$ cat src/rtl/uart_send.sv
// ---------------------------------------------------------------------------
// uart_send
//
// UART transmitter. Serialises one byte per request onto txd, LSB first.
// The default frame is 8N1: start bit, eight data bits, one stop bit.
//
// Optional feature (compile-time macro UART_TX_PARITY_EN):
//   When the macro is defined, a parity bit is sent between the last data bit
//   and the stop bit. Its value is (^data) ^ PARITY_ODD, so PARITY_ODD=0 gives
//   even parity and PARITY_ODD=1 gives odd parity. The frame is then 11 bits.
//   When the macro is not defined, the parity state and parity logic are absent.
//
// Parameters:
//   CLK_FREQ   - sys_clk frequency in Hz
//   UART_BPS   - baud rate; BPS_CNT = CLK_FREQ/UART_BPS clocks per bit (>= 4)
//   PARITY_ODD - parity sense (0 even, 1 odd); only used with UART_TX_PARITY_EN
//
// Ports:
//   sys_clk   in   system clock, rising edge
//   sys_rst   in   asynchronous active-high reset
//   sent_en   in   send request; only its rising edge starts a frame
//   send_data in   byte to send, captured when the frame starts
//   tx_busy   out  high while a frame is in flight
//   tx_done   out  one-cycle pulse after the last stop-bit clock
//   txd       out  serial line, idles high
// ---------------------------------------------------------------------------
module uart_send #(
    parameter int CLK_FREQ   = 50_000_000,
    parameter int UART_BPS   = 115200,
    parameter int PARITY_ODD = 0
) (
    input  logic       sys_clk,
    input  logic       sys_rst,
    input  logic       sent_en,
    input  logic [7:0] send_data,
    output logic       tx_busy,
    output logic       tx_done,
    output logic       txd
);

    localparam int BPS_CNT = CLK_FREQ / UART_BPS;
    localparam int CNT_W   = $clog2(BPS_CNT);
    localparam logic [CNT_W-1:0] CNT_MAX = CNT_W'(BPS_CNT - 1);
    localparam logic [CNT_W-1:0] CNT_ONE = CNT_W'(1);

    // Elaboration-time guard against bit periods too short for the counter
    // and against a parity sense other than 0/1.
    generate
        if (BPS_CNT < 4 || PARITY_ODD < 0 || PARITY_ODD > 1) begin : g_param_check
            $error("uart_send: BPS_CNT must be >= 4 and PARITY_ODD must be 0 or 1");
        end
    endgenerate

    typedef enum logic [2:0] {
        ST_IDLE,
        ST_START,
        ST_DATA,
`ifdef UART_TX_PARITY_EN
        ST_PARITY,
`endif
        ST_STOP
    } state_t;

    state_t           state_reg, state_next;
    logic [CNT_W-1:0] cnt_reg,   cnt_next;
    logic [2:0]       bit_reg,   bit_next;
    logic [7:0]       data_reg,  data_next;
    logic             txd_reg,   txd_next;
    logic             busy_reg,  busy_next;
    logic             done_reg,  done_next;
    logic             en_d0_reg, en_d1_reg;
    logic             en_flag;
    logic             cnt_last;

    // Two-stage request registers: a start is only recognised on a 0->1
    // transition, so a level held high sends exactly one frame.
    assign en_flag  = en_d0_reg & ~en_d1_reg;
    assign cnt_last = (cnt_reg == CNT_MAX);

    always_ff @(posedge sys_clk or posedge sys_rst) begin
        if (sys_rst) begin
            state_reg <= ST_IDLE;
            cnt_reg   <= '0;
            bit_reg   <= '0;
            data_reg  <= '0;
            txd_reg   <= 1'b1;
            busy_reg  <= 1'b0;
            done_reg  <= 1'b0;
            en_d0_reg <= 1'b0;
            en_d1_reg <= 1'b0;
        end else begin
            state_reg <= state_next;
            cnt_reg   <= cnt_next;
            bit_reg   <= bit_next;
            data_reg  <= data_next;
            txd_reg   <= txd_next;
            busy_reg  <= busy_next;
            done_reg  <= done_next;
            en_d0_reg <= sent_en;
            en_d1_reg <= en_d0_reg;
        end
    end

    always_comb begin
        state_next = state_reg;
        cnt_next   = cnt_reg;
        bit_next   = bit_reg;
        data_next  = data_reg;
        txd_next   = txd_reg;
        busy_next  = busy_reg;
        done_next  = 1'b0;

        // The bit-period counter runs in every active state; each state only
        // acts on the final count of its bit.
        if (state_reg != ST_IDLE && !cnt_last) begin
            cnt_next = cnt_reg + CNT_ONE;
        end

        case (state_reg)
            ST_IDLE: begin
                // Requests are only honoured here, so a request during a
                // frame (including its final stop cycle) is dropped.
                if (en_flag) begin
                    data_next  = send_data;
                    busy_next  = 1'b1;
                    txd_next   = 1'b0;
                    cnt_next   = '0;
                    bit_next   = '0;
                    state_next = ST_START;
                end
            end
            ST_START: begin
                if (cnt_last) begin
                    cnt_next   = '0;
                    bit_next   = '0;
                    txd_next   = data_reg[0];
                    state_next = ST_DATA;
                end
            end
            ST_DATA: begin
                if (cnt_last) begin
                    cnt_next = '0;
                    if (bit_reg == 3'd7) begin
`ifdef UART_TX_PARITY_EN
                        txd_next   = (^data_reg) ^ 1'(PARITY_ODD);
                        state_next = ST_PARITY;
`else
                        txd_next   = 1'b1;
                        state_next = ST_STOP;
`endif
                    end else begin
                        bit_next = bit_reg + 3'd1;
                        txd_next = data_reg[bit_reg + 3'd1];
                    end
                end
            end
`ifdef UART_TX_PARITY_EN
            ST_PARITY: begin
                if (cnt_last) begin
                    cnt_next   = '0;
                    txd_next   = 1'b1;
                    state_next = ST_STOP;
                end
            end
`endif
            ST_STOP: begin
                if (cnt_last) begin
                    cnt_next   = '0;
                    txd_next   = 1'b1;
                    busy_next  = 1'b0;
                    done_next  = 1'b1;
                    state_next = ST_IDLE;
                end
            end
            default: begin
                cnt_next   = '0;
                txd_next   = 1'b1;
                busy_next  = 1'b0;
                state_next = ST_IDLE;
            end
        endcase
    end

    assign txd     = txd_reg;
    assign tx_busy = busy_reg;
    assign tx_done = done_reg;

endmodule

$ cat config.mk
export PLATFORM = ihp-sg13g2
export DESIGN_NAME = uart_send
export DESIGN_NICKNAME = d
export VERILOG_FILES = /design/src/rtl/uart_send.sv
export SDC_FILE = /design/constraint.sdc
export NUM_CORES = 1
export LEC_CHECK = 0
export BUFFER_PORTS_ARGS = -buffer_cell sg13g2_buf_2
export CAP_MARGIN = 0
export CORE_MARGIN = 35
export CORE_UTILIZATION = 55
export DETAILED_ROUTE_END_ITERATION = 10
export GPL_TIMING_DRIVEN = 0
export PLACE_DENSITY = 0.78
export SETUP_SLACK_MARGIN = 0.4
export SLEW_MARGIN = 15
export SYNTH_ARGS = -nofsm -noshare
export SYNTH_HDL_FRONTEND = slang
export SYNTH_SLANG_ARGS = --single-unit
$ cat constraint.sdc
create_clock -name sys_clk -period 1.8 [get_ports sys_clk]
set_input_delay 0.18 -clock sys_clk [delete_from_list [all_inputs] [get_ports sys_clk]]
set_output_delay 0.18 -clock sys_clk [all_outputs]
set_load 0.005 [all_outputs]
==> results of run 1 <==
==> per-layer routing <==
layer | GRT usage | share of wire | up-vias
Metal1 | - | - | 513
Metal2 | 0.0641 | 0.49 | 420
Metal3 | 0.0545 | 0.48 | 18
Metal4 | 0 | 0.024 | 0
Metal5 | 0 | 0 | -
==> cell usage after synthesis, drive strengths merged <==
cell,count
dfrbpq,27
o21ai,15
mux2,10
nor2,10
nand3,8
a21oi,7
inv,6
and2,5
nand2,5
a21o,4
nand2b,4
nand4,3
nor2b,3
buf,2
nor3,2
nor4,2
or2,2
a221oi,1
a22oi,1
and3,1
mux4,1
nand3b,1
xnor2,1
==> kinds of logic (layout without fill, tap and decap cells) <==
family | count (synthesis) | count (layout) | synth area share
DFF | 27 | 27 | 0.570
xor gates and xnor gates | 1 | 1 | 0.00625
buffers and inverters | 8 | 39 | 0.0266
muxes | 11 | 11 | 0.0945
AOI/OAI and AO/OA | 28 | 28 | 0.123
and+or+nand+nor | 46 | 46 | 0.180
==> power groups by stage <==
stage               combinational, mW  sequential, mW  clock [mW]
floorplan                       0.141            1.05           0
global placement                0.172            1.07           0
detailed placement              0.182            1.07           0
CTS                             0.186            1.05       0.179
global route                    0.206            1.06       0.201
finish                          0.185            1.05       0.176
==> through the flow <==
step	instance area (um2)	hold slack, ns	total power [mW]	utilization
global placement	2440	0.194	1.24	0.623
finish	2590	0.0513	1.41	0.661
CTS	2550	0.0416	1.42	0.652
global route	2590	0.0197	1.47	0.661
detailed placement	2490	0.196	1.25	0.636
floorplan	2320	0.191	1.19	-
==> what timing repair did <==
item                                    4_1_cts  5_1_grt
setup buffers                                 1        4
resized for setup                             2        1
hold buffers                                  0        0
endpoints found under the setup margin       13        4
pin swaps                                     1        1
==> worst reg2reg max path: cells and delay by family, from the launching register on <==
kind	cells	stage delay [ns]
compound gates	2	0.24
buf+inv	4	0.46
simple gates	3	0.32
flops	1	0.19
==> cell type report <==
cell class / count / area, um2 / area share
plain buffers: 2 / 29.0 / 0.0112
clock buffers: 5 / 45.4 / 0.0175
inverters: 6 / 32.7 / 0.0126
flip-flops and latches: 27 / 1320 / 0.511
repair buffers: 25 / 214 / 0.0826
clock inverters: 1 / 5.44 / 0.00210
multi-input cells: 86 / 942 / 0.363
==> worst paths after layout <==
kind	to	depth (start not counted)	slack, ns
max	state_reg[0]	9	0.49
min	en_d0_reg	1	0.05
max reg2reg	state_reg[0]	9	0.49
min reg2reg	en_d1_reg	0	0.22
max in group asynchronous	bit_reg[0]	4	1.22
min in group asynchronous	state_reg[1]	4	0.49
==> impl_metrics.ini, run 1 <==
[setup_path]
crit_family = buffers and inverters
crit_start = state_reg[0]
critPathKind = reg -> reg
cpMaxStageDelayCell = dfrbpq_1
max_stage_delay_ns = 0.19
crit_chain = buf_4 -> buf_1 -> nor2_2 -> and2_1 -> buf_4 -> buf_4 -> a21oi_2 -> o21ai_1 -> and2_1
startpoint_type = register
worst-path-buf-inv = 4
critPathCaptureType = register
crit_top_cell = buf_4
r2r_start = state_reg[0]
required_ns = 1.90
arrival_ns = 1.41
cp_max_fo = 8

[cts]
cts_tree = built
cts_made_buffers = 5
clockBufferDepth = 2
clock_latency_ns = 0.21
clkTransAtPathRegs_ns = 0.07
htreeDepth = 2
cts.sinks = 27
root_buffer = buf_2

[final_layout]
insertedDiodeCount = 0
fin_nets = 164
drive_gt1_frac = 0.171
final_cell_mix = 27 x dfrbpq_1, 19 x buf_2, 15 x o21ai_1
fill_cells = 190
largest_register_ffs = 9
final_common_cell = dfrbpq_1
final_cells = 152
syn_to_final_growth_pct = 11.6

[timing]
setup_violations = 0
hold_viol = 0
fin_setup_tns_ns = 0
fin_crit_sh = 0.728
skew_ns = 0.00368
drv_fanout = 0
worstMarginPinSlew_ns = 0.217
rsz0062_at_grt = false
slew_viol_final = 0
relSlewSlack = 0.913
period_needed_ns = 1.31
timing.fmax_mhz = 763
layout_setup_ws_ns = 0.490

[synth]
synth_seq_cells = 27
avgSynthCellArea_um2 = 19.2
syn_inst = 121
synth_top_area_frac = 0.570
synthesis.area_um2 = 2320
synth_top_cell_by_area = dfrbpq_1
synth_fp_nets = 132
ys_warn_count = 1
seq_area_frac_synth = 0.570
synth_area_leaders = dfrbpq_1 57%, mux2_1 7.8%, o21ai_1 5.9%, nand3_1 3.1%, nor2_1 3.1%
synth_cell_types = 25

[route]
drt_iter0_markers = 32
routed-wl-metal4_um = 89
dr_wl_metal3_um = 1810
drt_wl_total_um = 3770
vias = 951
antenna_left = 0
first_pass_iters = 4
drt-vias-per-instance = 6.26
drc_errors = 0
routedLengthmetal2_um = 1870
wl_per_cell_um = 24.8

[pwr]
ir_worst_vdd_v = 0.00403
power_density_nw_per_um2 = 546
p_int_mw = 1.15
pwr-share-clk = 0.124
power_frac_comb = 0.131
leakage_nw = 96.6
p_sw_frac = 0.189
seq_power_share = 0.745
p_sw_mw = 0.267

[die]
start_util = 0.593
die_h_um = 135
coreArea_um2 = 3920
num_rows = 16
num_tap_cells = 0
die_w_um = 135
design.portCount = 14
dieArea_um2 = 18200

[placed_design]
io_buffers = 13
post-place-ws_ns = 0.235
gp_congestion = 0.501
placed_cells = 141
hpwl_um = 2870

[global_route]
grt_first_pass_wirelength_um = 5890
gr-total-overflow = 0
grt_pass1_vias = 932
grt_usage = 0.0294
antenna_found_initial = 0
grt_max_degree = 9

[hold_path]
worstHoldPathType = in -> reg
hold_path.startpoint = sent_en

[job]
drv_cap = 0

[status]
status = complete, no violations
No activity file was read; power rests on OpenSTA's default activity.
==> inputs of run 2 (changes only) <==
Settings changed: ABC_AREA from default to 1.
Clock period 1.8 ns to 1.3 ns, I/O delays scaled along.
==> impl_metrics.ini, run 2 <==
[setup_path]
startpoint_type = register
arrival_ns = 1.40
reg2reg_slack_ns = 0.01
critPathKind = reg -> reg
required_ns = 1.42
cp_max_fo = 2
critPathCaptureType = register

[die]
start_util = 0.592
dieArea_um2 = 18200
design.portCount = 14
die_h_um = 135
num_tap_cells = 0
coreArea_um2 = 3920
num_rows = 16
die_w_um = 135

[global_route]
grt_usage = 0.0389
grt_pass1_vias = 1213
antenna_found_initial = 0
gr-total-overflow = 0
grt_first_pass_wirelength_um = 7830
grt_max_degree = 9

[timing]
drv_fanout = 0
rsz0062_at_grt = true
relSlewSlack = 0.899
period_needed_ns = 1.29
timing.fmax_mhz = 778
layout_setup_ws_ns = 0.0144
setup_violations = 0
slew_viol_final = 0
worstMarginPinSlew_ns = 0.254
hold_viol = 0
whs_ns = 0.0913
fin_crit_sh = 0.989
skew_ns = 0.00738

[final_layout]
insertedDiodeCount = 0
syn_to_final_growth_pct = 34.6
fill_cells = 126
stdcell_area_um2 = 3120
fin_nets = 227
drive_gt1_frac = 0.366
final_core_util = 0.796
final_common_cell = buf_1
final_cell_mix = 41 x buf_1, 30 x buf_2, 17 x nand2_1
largest_register_ffs = 9

[synth]
synth_seq_cells = 27
synthesis.area_um2 = 2320
synth_area_leaders = dfrbpq_1 57%, nand2_1 7.2%, mux2_1 6.3%, nand3_1 5.5%, inv_1 4.7%
syn_inst = 140
seq_area_frac_synth = 0.570
synth_fp_nets = 151
avgSynthCellArea_um2 = 16.6
ys_dominant_reg_cell = dfrbpq_1
synthMostInstantiatedCell = dfrbpq_1
synth_top_area_frac = 0.570
synth.cells.most_frequent = 27 x dfrbpq_1, 23 x nand2_1, 20 x inv_1
ys_warn_count = 1
synth_cell_types = 19
synth_top_cell_by_area = dfrbpq_1

[route]
drt-vias-per-instance = 6.02
routedLengthmetal2_um = 2770
wl_per_cell_um = 25.0
drt_iter0_markers = 79
drt_wl_total_um = 5390
antenna_left = 0
first_pass_iters = 4
routed-wl-metal4_um = 350
dr_wl_metal3_um = 2270
vias = 1300
drc_errors = 0

[cts]
cts.sinks = 27
root_buffer = buf_2
htreeDepth = 2
cts_made_buffers = 5
clockBufferDepth = 2
cts_tree = built
clkTransAtPathRegs_ns = 0.08
clock_latency_ns = 0.22

[pwr]
ir_worst_vdd_v = 0.0158
power_density_nw_per_um2 = 870
leakage_nw = 78.0
total_power_mw = 2.72

[placed_design]
post-place-ws_ns = 0.0715
gp_congestion = 0.497
io_buffers = 13
post_dp_cell_area_um2 = 2490
hpwl_um = 2920

[job]
drv_cap = 0

[hold_path]
worstHoldPathType = in -> reg

[status]
status = complete, no violations
[run 2: cell types whose count changed after synthesis, sizes merged, moves of 4 or more]
| cell | change |
|---|---|
| and2 | -5 |
| nand2 | +19 |
| inv | +15 |
| a21oi | +4 |
| a21o | -4 |
| o21ai | -5 |
| nand3 | +6 |
[run 2: cells by family (layout without fill, tap and decap cells)]
family | Yosys count | count (layout) | synth area share
buffers and inverters | 22 | 98 | 0.0532
xor gates and xnor gates | 1 | 1 | 0.00626
AOI/OAI and AO/OA | 21 | 21 | 0.0822
DFF | 27 | 27 | 0.570
and+or+nand+nor | 61 | 61 | 0.225
muxes | 8 | 8 | 0.0626
[run 2: routing by layer]
metal   vias to the layer above  part of all wire  track usage
Metal1                      631                 -            -
Metal2                      586              0.51        0.102
Metal3                       83              0.42       0.0582
Metal4                        0             0.065            0
Metal5                        -                 0            0
[run 2: area by class of cell]
type,instances,area (um2),area share
sequential,27,1350,0.431
buffer,1,7.26,0.00233
clock inverter,1,5.44,0.00174
inverter,21,132,0.0424
multi-input combinational,91,974,0.312
clock buffer,6,52.6,0.0169
timing repair buffer,69,602,0.193
[run 2: worst paths after layout]
kind | from | to | cells past startpoint
max | cnt_reg[0] | cnt_reg[1] | 13
min | send_data[0] | data_reg[0] | 2
max reg2reg | cnt_reg[0] | cnt_reg[1] | 13
min reg2reg | en_d0_reg | en_d1_reg | 0
max in group asynchronous | sys_rst | cnt_reg[5] | 4
min in group asynchronous | sys_rst | cnt_reg[7] | 3
[run 2: critical path: stages (launching register included)]
cell	delay, ns
dfrbpq_2	0.22
inv_2	0.04
nor3_2	0.10
nand3_1	0.13
nand3_1	0.09
buf_1	0.08
buf_1	0.07
buf_1	0.07
buf_1	0.07
buf_1	0.07
buf_1	0.06
buf_1	0.06
buf_2	0.08
a21oi_2	0.05
[run 2: through the flow]
stage | instances | setup TNS [ns]
global placement | 153 | 0
floorplan | 140 | 0
detailed placement | 158 | 0
global route | 216 | -0.0668
CTS | 210 | 0
finish | 216 | 0
[run 2: timing repair]
| action | in CTS | in global routing |
|---|---|---|
| endpoints found under the setup margin | 23 | 23 |
| endpoints found under the hold margin | 1 | 0 |
| setup buffers | 44 | 6 |
| gates resized for setup | 26 | 23 |
| pin swaps | 15 | 11 |
| hold buffers | 1 | 0 |
[run 2: report_power, final]
| part | internal, mW | switching, mW | total, mW |
|---|---|---|---|
| logic | 0.436 | 0.457 | 0.893 |
| registers | 1.45 | 0.107 | 1.56 |
| clock network | 0.0884 | 0.176 | 0.264 |
| total | 1.98 | 0.740 | 2.72 |
==> inputs of run 3 (changes only) <==
Settings changed: CORE_UTILIZATION 55 to 45, PLACE_DENSITY 0.78 to 0.65, SLEW_MARGIN 15 to 20.
==> impl_metrics.ini, run 3 (synthesis gave the netlist of run 2 again) <==
[status]
status = complete, no violations

[global_route]
busiest_layer = Metal2
grt_pass1_vias = 1088
grt_max_degree = 9
grt_first_pass_wirelength_um = 6960
gr-total-overflow = 0
grt_use_metal3 = 0.0407
grtUsagemetal4 = 0
antenna_found_initial = 0
grt_usage = 0.0314
use_metal2 = 0.0902

[pwr]
power_frac_comb = 0.272
pwr-share-clk = 0.128
ir_worst_vdd_v = 0.00552
p_sw_mw = 0.668
leakage_nw = 132
power_density_nw_per_um2 = 868
p_int_mw = 1.95
total_power_mw = 2.62
p_sw_frac = 0.255
seq_power_share = 0.600

[die]
design.portCount = 14
start_util = 0.477
coreArea_um2 = 4870
die_w_um = 142
die_h_um = 142
dieArea_um2 = 20100
num_tap_cells = 0
num_rows = 18

[final_layout]
fill_cells = 253
insertedDiodeCount = 0
syn_to_final_growth_pct = 30.3
fin_nets = 219
final_cell_mix = 41 x buf_1, 18 x nand2_1, 17 x inv_1, 17 x buf_2, 15 x dfrbpq_1
final_common_cell = buf_1
largest_register_ffs = 9
stdcell_area_um2 = 3020
drive_gt1_frac = 0.313

[cts]
clockBufferDepth = 2
htreeDepth = 2
cts_tree = built
clkTransAtPathRegs_ns = 0.05
cts.sinks = 27
clock_latency_ns = 0.20
root_buffer = buf_4
cts_made_buffers = 5

[setup_path]
crit_start = cnt_reg[0]
startpoint_type = register
arrival_ns = 1.30
crit_top_cell = buf_1
crit_family = buffers and inverters
cp_max_fo = 2
worst-path-buf-inv = 9
r2r_start = cnt_reg[0]
critPathKind = reg -> reg
max_stage_delay_ns = 0.21
cpMaxStageDelayCell = dfrbpq_2
required_ns = 1.39
critPathCaptureType = register
crit_chain = inv_4 -> nor3_2 -> nand3_1 -> nand3_1 -> buf_1 -> buf_1 -> buf_1 -> buf_1 -> buf_1 -> buf_1 -> buf_1 -> buf_2 -> a21oi_2

[placed_design]
io_buffers = 13
gp_congestion = 0.472
post_dp_cell_area_um2 = 2490
hpwl_um = 2980
post-place-ws_ns = 0.0824

[route]
wl_per_cell_um = 22.9
drt-vias-per-instance = 5.82
antenna_left = 0
drc_errors = 0
drt_wl_total_um = 4760
drt_iter0_markers = 56
vias = 1211
first_pass_iters = 4

[timing]
relSlewSlack = 0.909
slew_viol_final = 0
fin_crit_sh = 0.936
period_needed_ns = 1.22
skew_ns = 0.00501
worstMarginPinSlew_ns = 0.227
rsz0062_at_grt = true
layout_setup_ws_ns = 0.0831
fin_setup_tns_ns = 0
hold_viol = 0
drv_fanout = 0
setup_violations = 0
whs_ns = 0.116
timing.fmax_mhz = 822

[job]
drv_cap = 0

[hold_path]
worstHoldPathType = in -> reg
hold_path.startpoint = send_data[0]
-- run 3: area by class of cell --
| cell class | instances | area (um2) | area share |
|---|---|---|---|
| Clock inverter | 1 | 5.44 | 0.00180 |
| Inverter | 21 | 131 | 0.0432 |
| Sequential cell | 27 | 1340 | 0.445 |
| Clock buffer | 6 | 79.8 | 0.0264 |
| Multi-Input combinational cell | 91 | 942 | 0.312 |
| Timing Repair Buffer | 61 | 512 | 0.169 |
| Buffer | 1 | 7.26 | 0.00240 |
-- run 3: worst paths after layout --
check | endpoint | slack (ns) | depth (start not counted)
worst max-delay path | cnt_reg[1] | 0.08 | 13
worst min-delay path | data_reg[0] | 0.12 | 2
worst max register to register | cnt_reg[1] | 0.08 | 13
worst min register to register | en_d1_reg | 0.22 | 0
max in group asynchronous | cnt_reg[8] | 0.77 | 4
min in group asynchronous | tx_busy | 0.41 | 4
-- run 3: through the flow --
stage                     cells  utilization
final                       208        0.621
after global routing        208        0.621
after CTS                   196        0.584
after detailed placement    159        0.512
after global placement      153        0.503
after floorplan             140            -
-- run 3: repair_timing --
item / CTS / global route
hold buffers: 0 / 1
pin swaps: 12 / 7
hold endpoints to repair: 0 / 1
gates resized for setup: 13 / 22
setup endpoints to repair: 22 / 23
setup buffers: 30 / 11
-- run 3: power by group through the flow --
| stage | clock (mW) | combinational, mW | sequential [mW] |
|---|---|---|---|
| after floorplan | 0 | 0.395 | 1.54 |
| after global placement | 0 | 0.482 | 1.58 |
| after detailed placement | 0 | 0.504 | 1.58 |
| after CTS | 0.340 | 0.604 | 1.57 |
| after global routing | 0.368 | 0.794 | 1.59 |
| final | 0.336 | 0.713 | 1.57 |
-- run 3: layer usage --
metal / part of all wire / wire length [um]
Metal4: 0.047 / 224
Metal2: 0.60 / 2850
Metal3: 0.35 / 1680
Metal5: 0 / 0
